### src/rtl/target_sequencer.sv
// Target sequencer for the reaction game. It takes qualified random values and lights one
// target LED at a time, then judges the button response and emits single-cycle hit/miss pulses.
module target_sequencer #(
    parameter int NUM_TARGETS = 8,
    parameter int CNT_W       = 26,
    parameter int SHOW_NORMAL = 50_000_000,
    parameter int SHOW_INTER  = 25_000_000,
    parameter int SHOW_ADV    = 12_500_000,
    parameter int GAP_CYCLES  = 5_000_000
) (
    input  logic                   i_Clock,
    input  logic                   i_Reset,
    input  logic                   i_Start,
    input  logic [1:0]             i_GameSpeed,
    input  logic [3:0]             i_RandNum,
    input  logic                   i_RandValid,
    input  logic [NUM_TARGETS-1:0] i_Buttons,
    output logic [NUM_TARGETS-1:0] o_TargetLED,
    output logic                   o_HitPulse,
    output logic                   o_MissPulse,
    output logic                   o_Active
);

    localparam logic [1:0] S_IDLE      = 2'd0;
    localparam logic [1:0] S_WAIT_RAND = 2'd1;
    localparam logic [1:0] S_SHOW      = 2'd2;
    localparam logic [1:0] S_GAP       = 2'd3;

    // Limits are held as terminal counts (length - 1) so the compare is a plain equality.
    localparam logic [CNT_W-1:0] LIM_NORMAL = CNT_W'(SHOW_NORMAL - 1);
    localparam logic [CNT_W-1:0] LIM_INTER  = CNT_W'(SHOW_INTER - 1);
    localparam logic [CNT_W-1:0] LIM_ADV    = CNT_W'(SHOW_ADV - 1);
    localparam logic [CNT_W-1:0] LIM_GAP    = CNT_W'(GAP_CYCLES - 1);
    localparam logic [4:0]       NO_TARGET  = 5'(NUM_TARGETS);

    logic [1:0]             r_state;
    logic [CNT_W-1:0]       r_cnt;
    logic [CNT_W-1:0]       r_lim;
    logic [4:0]             r_last;
    logic [NUM_TARGETS-1:0] r_led;
    logic                   r_hit;
    logic                   r_miss;
    logic                   r_active;

    logic [CNT_W-1:0]       w_lim_sel;
    logic [NUM_TARGETS-1:0] w_onehot;
    logic                   w_rand_ok;
    logic                   w_wrong;
    logic                   w_right;
    logic                   w_timeout;

    always_comb begin
        w_lim_sel = LIM_ADV;
        case (i_GameSpeed)
            2'b00:   w_lim_sel = LIM_NORMAL;
            2'b01:   w_lim_sel = LIM_INTER;
            default: w_lim_sel = LIM_ADV;
        endcase
    end

    for (genvar i = 0; i < NUM_TARGETS; i++) begin : g_dec
        assign w_onehot[i] = (i_RandNum == 4'(i));
    end

    assign w_rand_ok = i_RandValid && ({1'b0, i_RandNum} < NO_TARGET)
                       && ({1'b0, i_RandNum} != r_last);
    // Any off-target bit is a miss, even when the target bit is pressed in the same cycle.
    assign w_wrong   = |(i_Buttons & ~r_led);
    assign w_right   = |(i_Buttons & r_led);
    assign w_timeout = (r_cnt == r_lim);

    always_ff @(posedge i_Clock) begin
        if (!i_Reset) begin
            r_state  <= S_IDLE;
            r_cnt    <= '0;
            r_lim    <= '0;
            r_last   <= NO_TARGET;
            r_led    <= '0;
            r_hit    <= 1'b0;
            r_miss   <= 1'b0;
            r_active <= 1'b0;
        end else begin
            r_hit  <= 1'b0;
            r_miss <= 1'b0;
            if (r_state != S_IDLE && !i_Start) begin
                // Abort drops the round silently; the last target is kept.
                r_state  <= S_IDLE;
                r_led    <= '0;
                r_active <= 1'b0;
                r_cnt    <= '0;
            end else begin
                case (r_state)
                    S_IDLE: begin
                        r_cnt <= '0;
                        if (i_Start) r_state <= S_WAIT_RAND;
                    end
                    S_WAIT_RAND: begin
                        if (w_rand_ok) begin
                            r_led    <= w_onehot;
                            r_last   <= {1'b0, i_RandNum};
                            r_lim    <= w_lim_sel;
                            r_cnt    <= '0;
                            r_active <= 1'b1;
                            r_state  <= S_SHOW;
                        end
                    end
                    S_SHOW: begin
                        if (w_wrong || w_right || w_timeout) begin
                            r_hit    <= !w_wrong && w_right;
                            r_miss   <= w_wrong || !w_right;
                            r_led    <= '0;
                            r_active <= 1'b0;
                            r_cnt    <= '0;
                            r_state  <= S_GAP;
                        end else begin
                            r_cnt <= r_cnt + 1'b1;
                        end
                    end
                    S_GAP: begin
                        if (r_cnt == LIM_GAP) begin
                            r_cnt   <= '0;
                            r_state <= S_WAIT_RAND;
                        end else begin
                            r_cnt <= r_cnt + 1'b1;
                        end
                    end
                    default: r_state <= S_IDLE;
                endcase
            end
        end
    end

    assign o_TargetLED = r_led;
    assign o_HitPulse  = r_hit;
    assign o_MissPulse = r_miss;
    assign o_Active    = r_active;

endmodule

### config.mk
export PLATFORM = asap7
export DESIGN_NAME = target_sequencer
export DESIGN_NICKNAME = d
export VERILOG_FILES = /design/src/rtl/target_sequencer.sv
export SDC_FILE = /design/constraint.sdc
export NUM_CORES = 1
export LEC_CHECK = 0
export BUFFER_PORTS_ARGS = -buffer_cell BUFx2_ASAP7_75t_R
export CAP_MARGIN = 5
export CORE_MARGIN = 1.5
export CORE_UTILIZATION = 35
export CORNER = WC
export DETAILED_ROUTE_END_ITERATION = 7
export SLEW_MARGIN = 30
export SYNTH_ARGS = -nofsm -noshare
export SYNTH_HDL_FRONTEND = slang
export SYNTH_SLANG_ARGS = --single-unit
### constraint.sdc
# times in ps, capacitances in fF
create_clock -name i_Clock -period 660 [get_ports i_Clock]
set_input_delay 66 -clock i_Clock [delete_from_list [all_inputs] [get_ports i_Clock]]
set_output_delay 66 -clock i_Clock [all_outputs]
set_load 10 [all_outputs]
==> results of run 1 <==
## metal layers
layer | global-route usage, % | up-vias | share of wire, %
M1 | - | 1410 | -
M2 | 13.4 | 1878 | 43
M3 | 11.1 | 147 | 48
M4 | 1.34 | 22 | 6.3
M5 | 1.33 | 0 | 2.6
M6 | 0 | 0 | 0
M7 | 0 | - | 0
## through the flow
step / util, % / hold slack [ps] / power [mW]
after floorplan: - / 83.9 / 0.0845
after global placement: 38.1 / 96.8 / 0.0871
after detailed placement: 38.1 / 96.9 / 0.0872
after CTS: 39.0 / 18.3 / 0.138
after global routing: 39.0 / 18.0 / 0.141
final: 39.0 / 19.8 / 0.137
## cells in the mapped netlist (9+ instances only)
master	n	share of area [%]
OA21x2_ASAP7_75t_R	19	4.1
AND5x1_ASAP7_75t_R	21	5.2
NOR2x1_ASAP7_75t_R	22	4.1
BUFx2_ASAP7_75t_R	21	3.2
DFFHQNx1_ASAP7_75t_R	50	31
XNOR2x2_ASAP7_75t_R	12	4.1
OA211x2_ASAP7_75t_R	9	2.2
OR3x1_ASAP7_75t_R	13	2.4
AO22x1_ASAP7_75t_R	9	2.5
AND3x1_ASAP7_75t_R	16	3.0
AND2x2_ASAP7_75t_R	28	5.2
AND4x1_ASAP7_75t_R	19	4.1
INVx1_ASAP7_75t_R	47	4.4
NAND2x1_ASAP7_75t_R	13	2.4
AO21x1_ASAP7_75t_R	17	3.1
## kinds of logic (layout without fill, tap and decap cells)
kind of cell | Yosys count | after routing | synth area share [%]
AND/OR/NAND/NOR | 160 | 160 | 33.7
AO/OA/AOI/OAI | 84 | 84 | 21.0
buffers and inverters | 77 | 91 | 9.63
flip-flops | 50 | 50 | 30.9
XOR/XNOR | 14 | 14 | 4.82
## worst reg2reg max path, delay by kind of cell (launching register included)
| kind | cells | stage delay (ps) |
|---|---|---|
| buf+inv | 1 | 72 |
| simple gates | 3 | 205 |
| compound gates | 3 | 115 |
| flops | 1 | 123 |
## final cells by class
cell class | count | area (sq um)
Sequential cell | 50 | 14.6
Inverter | 47 | 2.06
Timing Repair Buffer | 36 | 2.68
Multi-Input combinational cell | 258 | 28.1
Clock buffer | 8 | 1.27
Fill cell | 632 | 79.9
Tap cell | 84 | 2.45
## flip-flops by register name, indices dropped and copies added, names as in the netlist
name and flops:
o_Active 1, o_HitPulse 1, o_MissPulse 1, o_TargetLED 8
r_cnt 26, r_last 4, r_lim 7, r_state 2
## power by group through the flow
stage | clock network (mW) | registers (mW) | logic [mW]
floorplan | 0 | 0.0743 | 0.0102
CTS | 0.0540 | 0.0715 | 0.0126
global route | 0.0558 | 0.0715 | 0.0133
global placement | 0 | 0.0746 | 0.0125
finish | 0.0534 | 0.0714 | 0.0125
detailed placement | 0 | 0.0746 | 0.0126
## worst max path at each step
stage / depth (start not counted) / start / slack (ps) / endpoint
6_report: 7 / r_cnt[4]$_SDFFE_PP0P_ / 126 / r_cnt[17]$_SDFFE_PP0P_
5_1_grt: 7 / r_cnt[4]$_SDFFE_PP0P_ / 112 / r_cnt[18]$_SDFFE_PP0P_
4_1_cts: 7 / r_cnt[4]$_SDFFE_PP0P_ / 132 / r_cnt[18]$_SDFFE_PP0P_
3_5_place_dp: 8 / i_Buttons[3] / 134 / r_cnt[11]$_SDFFE_PP0P_
3_3_place_gp: 8 / i_Buttons[3] / 140 / r_cnt[13]$_SDFFE_PP0P_
2_1_floorplan: 7 / o_TargetLED[3]$_SDFFE_PP0P_ / 135 / r_cnt[11]$_SDFFE_PP0P_
==> summary.md, run 1 <==
Floorplan
* overall die width: 14.6 um
* I/O Pins: 29
* die outline height: 14.6 um
* core box area: 131 sq um
* Die Footprint: 214 sq um
* number of core rows: 42
* Starting Density: 36.0%

Setup path
* worst endpoint data arrival time: 600 ps
* minimum setup slack among reg-to-reg paths: 126 ps
* standard cell with the maximum stage delay on the critical path: DFFHQNx1_ASAP7_75t_R
* critical path type: flop to flop
* Top Family by Delay on Critical Path: simple AND/OR/NAND/NOR gates
* largest fanout on the critical path: 24
* Crit path top cell by count: OA21x2_ASAP7_75t_R
* critical path, cell by cell: OR5x1 -> NOR2x1 -> OA21x2 -> AOI221x1 -> BUFx3 -> AND5x1 -> OA21x2
* worst endpoint required time: 725 ps
* crit path launch type: flop
* type of destination of the critical path: flop
* Critical Path Max Stage Delay: 123 ps
* capturing point of the worst reg2reg path: r_cnt[17]$_SDFFE_PP0P_
* Worst Path Buf+Inv: 1
* worst r2r path cells: 7
* reg-to-reg critical path startpoint: r_cnt[4]$_SDFFE_PP0P_

Pwr
* power density over the cells: 2690 nW/um^2
* clock group share of total power: 38.9%
* fraction of power spent switching nets: 22.9%
* peak ir drop on the vdd network: 1.31 mV
* Sequential Power Share: 52.0%
* static leakage: 658 nW
* NetSw: 0.0315 mW
* cell internal pwr: 0.105 mW
* combinational fraction of design power: 9.1%

Cells and area
* fraction of layout instances using a drive strength above 1: 31.6%
* synthesis-to-layout area growth: 8.27%
* # nets final: 416
* leading cell type in the layout, fill and taps excluded: DFFHQNx1_ASAP7_75t_R
* final antenna diode count: 0
* post-layout instance count excluding filler cells: 483
* post-layout instance area: 51.1 sq um
* most frequent cells in the layout: DFFHQNx1_ASAP7_75t_R, INVx1_ASAP7_75t_R, BUFx2_ASAP7_75t_R, AND2x2_ASAP7_75t_R, NOR2x1_ASAP7_75t_R

GRT
* final global-route overflow total: 0
* global-route wire length before repair: 1560 um
* GR Util All Layers: 5.63%
* number of global-route vias before repair: 3185
* largest net degree at the start of global routing: 32

Flow run
* max-cap violation count: 0

Status
* run status: finished, final reports clean

Logic synthesis
* sequential element share of the synthesized area: 30.9%
* Avg Inst Size Synth: 0.123 sq um
* count of synthesis-stage warnings from yosys: 1
* cell count after synthesis: 385
* number of synthesized register bits: 50
* post-synth net total: 403
* Synth Flop Type: DFFHQNx1_ASAP7_75t_R
* summed instance area of the synthesized netlist: 47.2 sq um
* Unique masters post-synth: 38
* post-synthesis async set-or-reset flop share: 0%

Placement
* final HPWL from detailed placement: 725 um
* Placer Congestion: 0.545
* dpl ws: 134 ps
* Cell Area, Placed: 49.9 sq um
* port buffer count: 28
* number of placed instances with taps included: 475

Routing
* amount of wire on M3 after detailed routing: 473 um
* count of routing violations after the opening detailed-route iteration: 79
* number of vias per cell after detailed routing: 7.16
* Vias: 3457
* number of nets still failing antenna checks after routing: 0
* M4 Routed Length: 62 um
* number of remaining DRC errors: 0
* count of TritonRoute iterations in the first routing pass: 3
* wire length after detailed routing: 984 um
* M2 wire length: 421 um
* Routed WL per cell: 2.04 um

STA
* unrepaired setup endpoints after global routing: no
* final worst setup slack: 126 ps
* Peak Freq: 1.87 GHz
* minimum clock period: 534 ps
* final count of negative-setup-slack endpoints: 0
* Max Clock Skew: 6.88 ps
* share of the cycle needed by the critical path after routing: 80.9%
* final hold viol count: 0
* Final TNS setup: 0 ps
* max-slew violation count: 0
* Max-Slew Margin vs Limit: 47.2%
* transition time at the pin with the least slew margin: 169 ps

Clock tree
* Max H-tree Level: 2
* TritonCTS clock tree: built
* number of buffers added by the clock tree synthesis step: 5
* clock insertion delay at the later pin of the skew report: 86 ps
* library cell used as clock root buffer: BUFx4_ASAP7_75t_R
* Post-CTS Resized: 0
* TritonCTS Sinks: 50
* quantity of hold-fixing buffers added after cts: 0
* setup bufs post-CTS: 0
* post-CTS clock slew at the launch and capture registers of the worst setup and hold paths: 44 ps
* worst-case clock buffer depth: 2

Hold path
* Hold Crit Endpoint: r_lim[6]$_SDFFE_PN0P_
* worst min path class: input pin to flop
* number of cells on the worst hold path: 3
* Hold Crit Start: i_GameSpeed[0]

Power figures use the tool's default switching activity.
==> run 2, diff against run 1 <==
Clock period 660 ps to 500 ps, I/O delays scaled along.
==> summary.md, run 2 (synthesis gave the netlist of run 1 again) <==
Setup path
* crit path launch type: flop
* critical path type: flop to flop
* type of destination of the critical path: flop
* largest fanout on the critical path: 9
* worst endpoint data arrival time: 560 ps
* reg-to-reg critical path startpoint: o_TargetLED[5]$_SDFFE_PP0P_
* worst endpoint required time: 568 ps
* launching instance or port of the critical path: o_TargetLED[5]$_SDFFE_PP0P_

Placement
* port buffer count: 28
* number of placed instances with taps included: 507
* dpl ws: 1.41 ps
* final HPWL from detailed placement: 749 um
* Cell Area, Placed: 52.4 sq um
* Placer Congestion: 0.554

Pwr
* clock group share of total power: 38.5%
* combinational fraction of design power: 9.7%
* Sequential Power Share: 51.8%
* cell internal pwr: 0.140 mW
* power density over the cells: 3370 nW/um^2
* peak ir drop on the vdd network: 1.30 mV
* fraction of power spent switching nets: 22.7%
* static leakage: 727 nW
* post-layout total power: 0.182 mW
* NetSw: 0.0413 mW

STA
* final hold viol count: 0
* final count of negative-setup-slack endpoints: 0
* Peak Freq: 2.03 GHz
* final worst setup slack: 7.66 ps
* Hold Slack: 5.81 ps
* Max Clock Skew: 6.44 ps
* minimum clock period: 492 ps
* unrepaired setup endpoints after global routing: yes
* share of the cycle needed by the critical path after routing: 98.5%
* max-slew violation count: 0
* Max-Slew Margin vs Limit: 60.5%
* transition time at the pin with the least slew margin: 126 ps

Flow run
* max-cap violation count: 0

GRT
* global-route wire length before repair: 1570 um
* final global-route overflow total: 0
* largest net degree at the start of global routing: 30
* GR Util All Layers: 5.57%
* number of global-route vias before repair: 3325

Hold path
* Hold Crit Start: i_GameSpeed[0]
* worst min path class: input pin to flop

Cells and area
* final antenna diode count: 0
* flip-flop count of the largest register after layout: 26
* # nets final: 450
* synthesis-to-layout area growth: 14.1%
* most frequent cells in the layout: BUFx2_ASAP7_75t_R, DFFHQNx1_ASAP7_75t_R, INVx1_ASAP7_75t_R, AND2x2_ASAP7_75t_R, NOR2x1_ASAP7_75t_R
* fill cell instance count of the final layout: 660
* post-layout instance area: 53.9 sq um
* post-layout instance count excluding filler cells: 517
* leading cell type in the layout, fill and taps excluded: BUFx2_ASAP7_75t_R
* Top reg by flops: r_cnt
* fraction of layout instances using a drive strength above 1: 39.5%

Routing
* Vias: 3599
* number of nets still failing antenna checks after routing: 0
* wire length after detailed routing: 981 um
* count of routing violations after the opening detailed-route iteration: 115
* number of vias per cell after detailed routing: 6.96
* count of TritonRoute iterations in the first routing pass: 3
* Routed WL per cell: 1.90 um
* number of remaining DRC errors: 0

Floorplan
* I/O Pins: 29
* Starting Density: 36.0%
* number of core rows: 42
* overall die width: 14.6 um
* Die Footprint: 214 sq um
* core box area: 131 sq um
* die outline height: 14.6 um

Clock tree
* Max H-tree Level: 2
* worst-case clock buffer depth: 2
* quantity of hold-fixing buffers added after cts: 0
* TritonCTS clock tree: built
* post-CTS clock slew at the launch and capture registers of the worst setup and hold paths: 43 ps
* number of buffers added by the clock tree synthesis step: 5
* library cell used as clock root buffer: BUFx4_ASAP7_75t_R
* clock insertion delay at the later pin of the skew report: 86 ps
* TritonCTS Sinks: 50

Status
* run status: finished, final reports clean

run 2: cell type report:
type	instances	area [sq um]	share of cell area [%]
multi-input combinational	258	28.1	52.2
sequential	50	14.6	27.0
timing repair buffer	70	5.29	9.82
tap	84	2.45	4.54
inverter	47	2.17	4.03
clock buffer	8	1.27	2.35
run 2: path summary, 6_finish.rpt:
path	end	slack [ps]	cells past startpoint
max	r_cnt[4]$_SDFFE_PP0P_	8	7
min	r_lim[6]$_SDFFE_PN0P_	6	3
max reg2reg	r_cnt[4]$_SDFFE_PP0P_	8	7
min reg2reg	r_last[3]$_SDFFE_PN1P_	98	2
run 2: power groups by stage:
stage | Combinational, mW | Sequential, mW | Clock, mW
final | 0.0176 | 0.0940 | 0.0700
after floorplan | 0.0134 | 0.0981 | 0
after detailed placement | 0.0174 | 0.0982 | 0
after global routing | 0.0186 | 0.0940 | 0.0740
after CTS | 0.0175 | 0.0940 | 0.0711
after global placement | 0.0174 | 0.0982 | 0
run 2: critical path, stage by stage, from the launching register on:
cell                  delay, ps
DFFHQNx1_ASAP7_75t_R         92
AO22x2_ASAP7_75t_R           49
OR4x1_ASAP7_75t_R            58
OR5x1_ASAP7_75t_R            73
AOI221x1_ASAP7_75t_R         39
BUFx2_ASAP7_75t_R            58
AND5x1_ASAP7_75t_R           68
AO211x2_ASAP7_75t_R          37
run 2: metrics by stage:
stage / utilization (%) / setup TNS [ps]
2_1_floorplan: - / 0
3_3_place_gp: 40.0 / 0
3_5_place_dp: 40.0 / 0
4_1_cts: 41.0 / 0
5_1_grt: 41.1 / -42.3
6_report: 41.1 / 0
run 2: repair_timing:
item / in CTS / in global routing
setup buffers: 0 / 2
setup endpoints to repair: 1 / 20
gates cloned: 0 / 0
gates resized for setup: 1 / 2
run 2: per-layer routing:
layer	track usage (%)	wire length [um]	vias up	part of all wire, %
M7	0	0	-	0
M6	0	0	0	0
M5	1.27	24	2	2.4
M4	1.40	68	20	6.9
M3	10.8	474	152	48
M2	13.4	413	1948	42
M1	-	-	1477	-
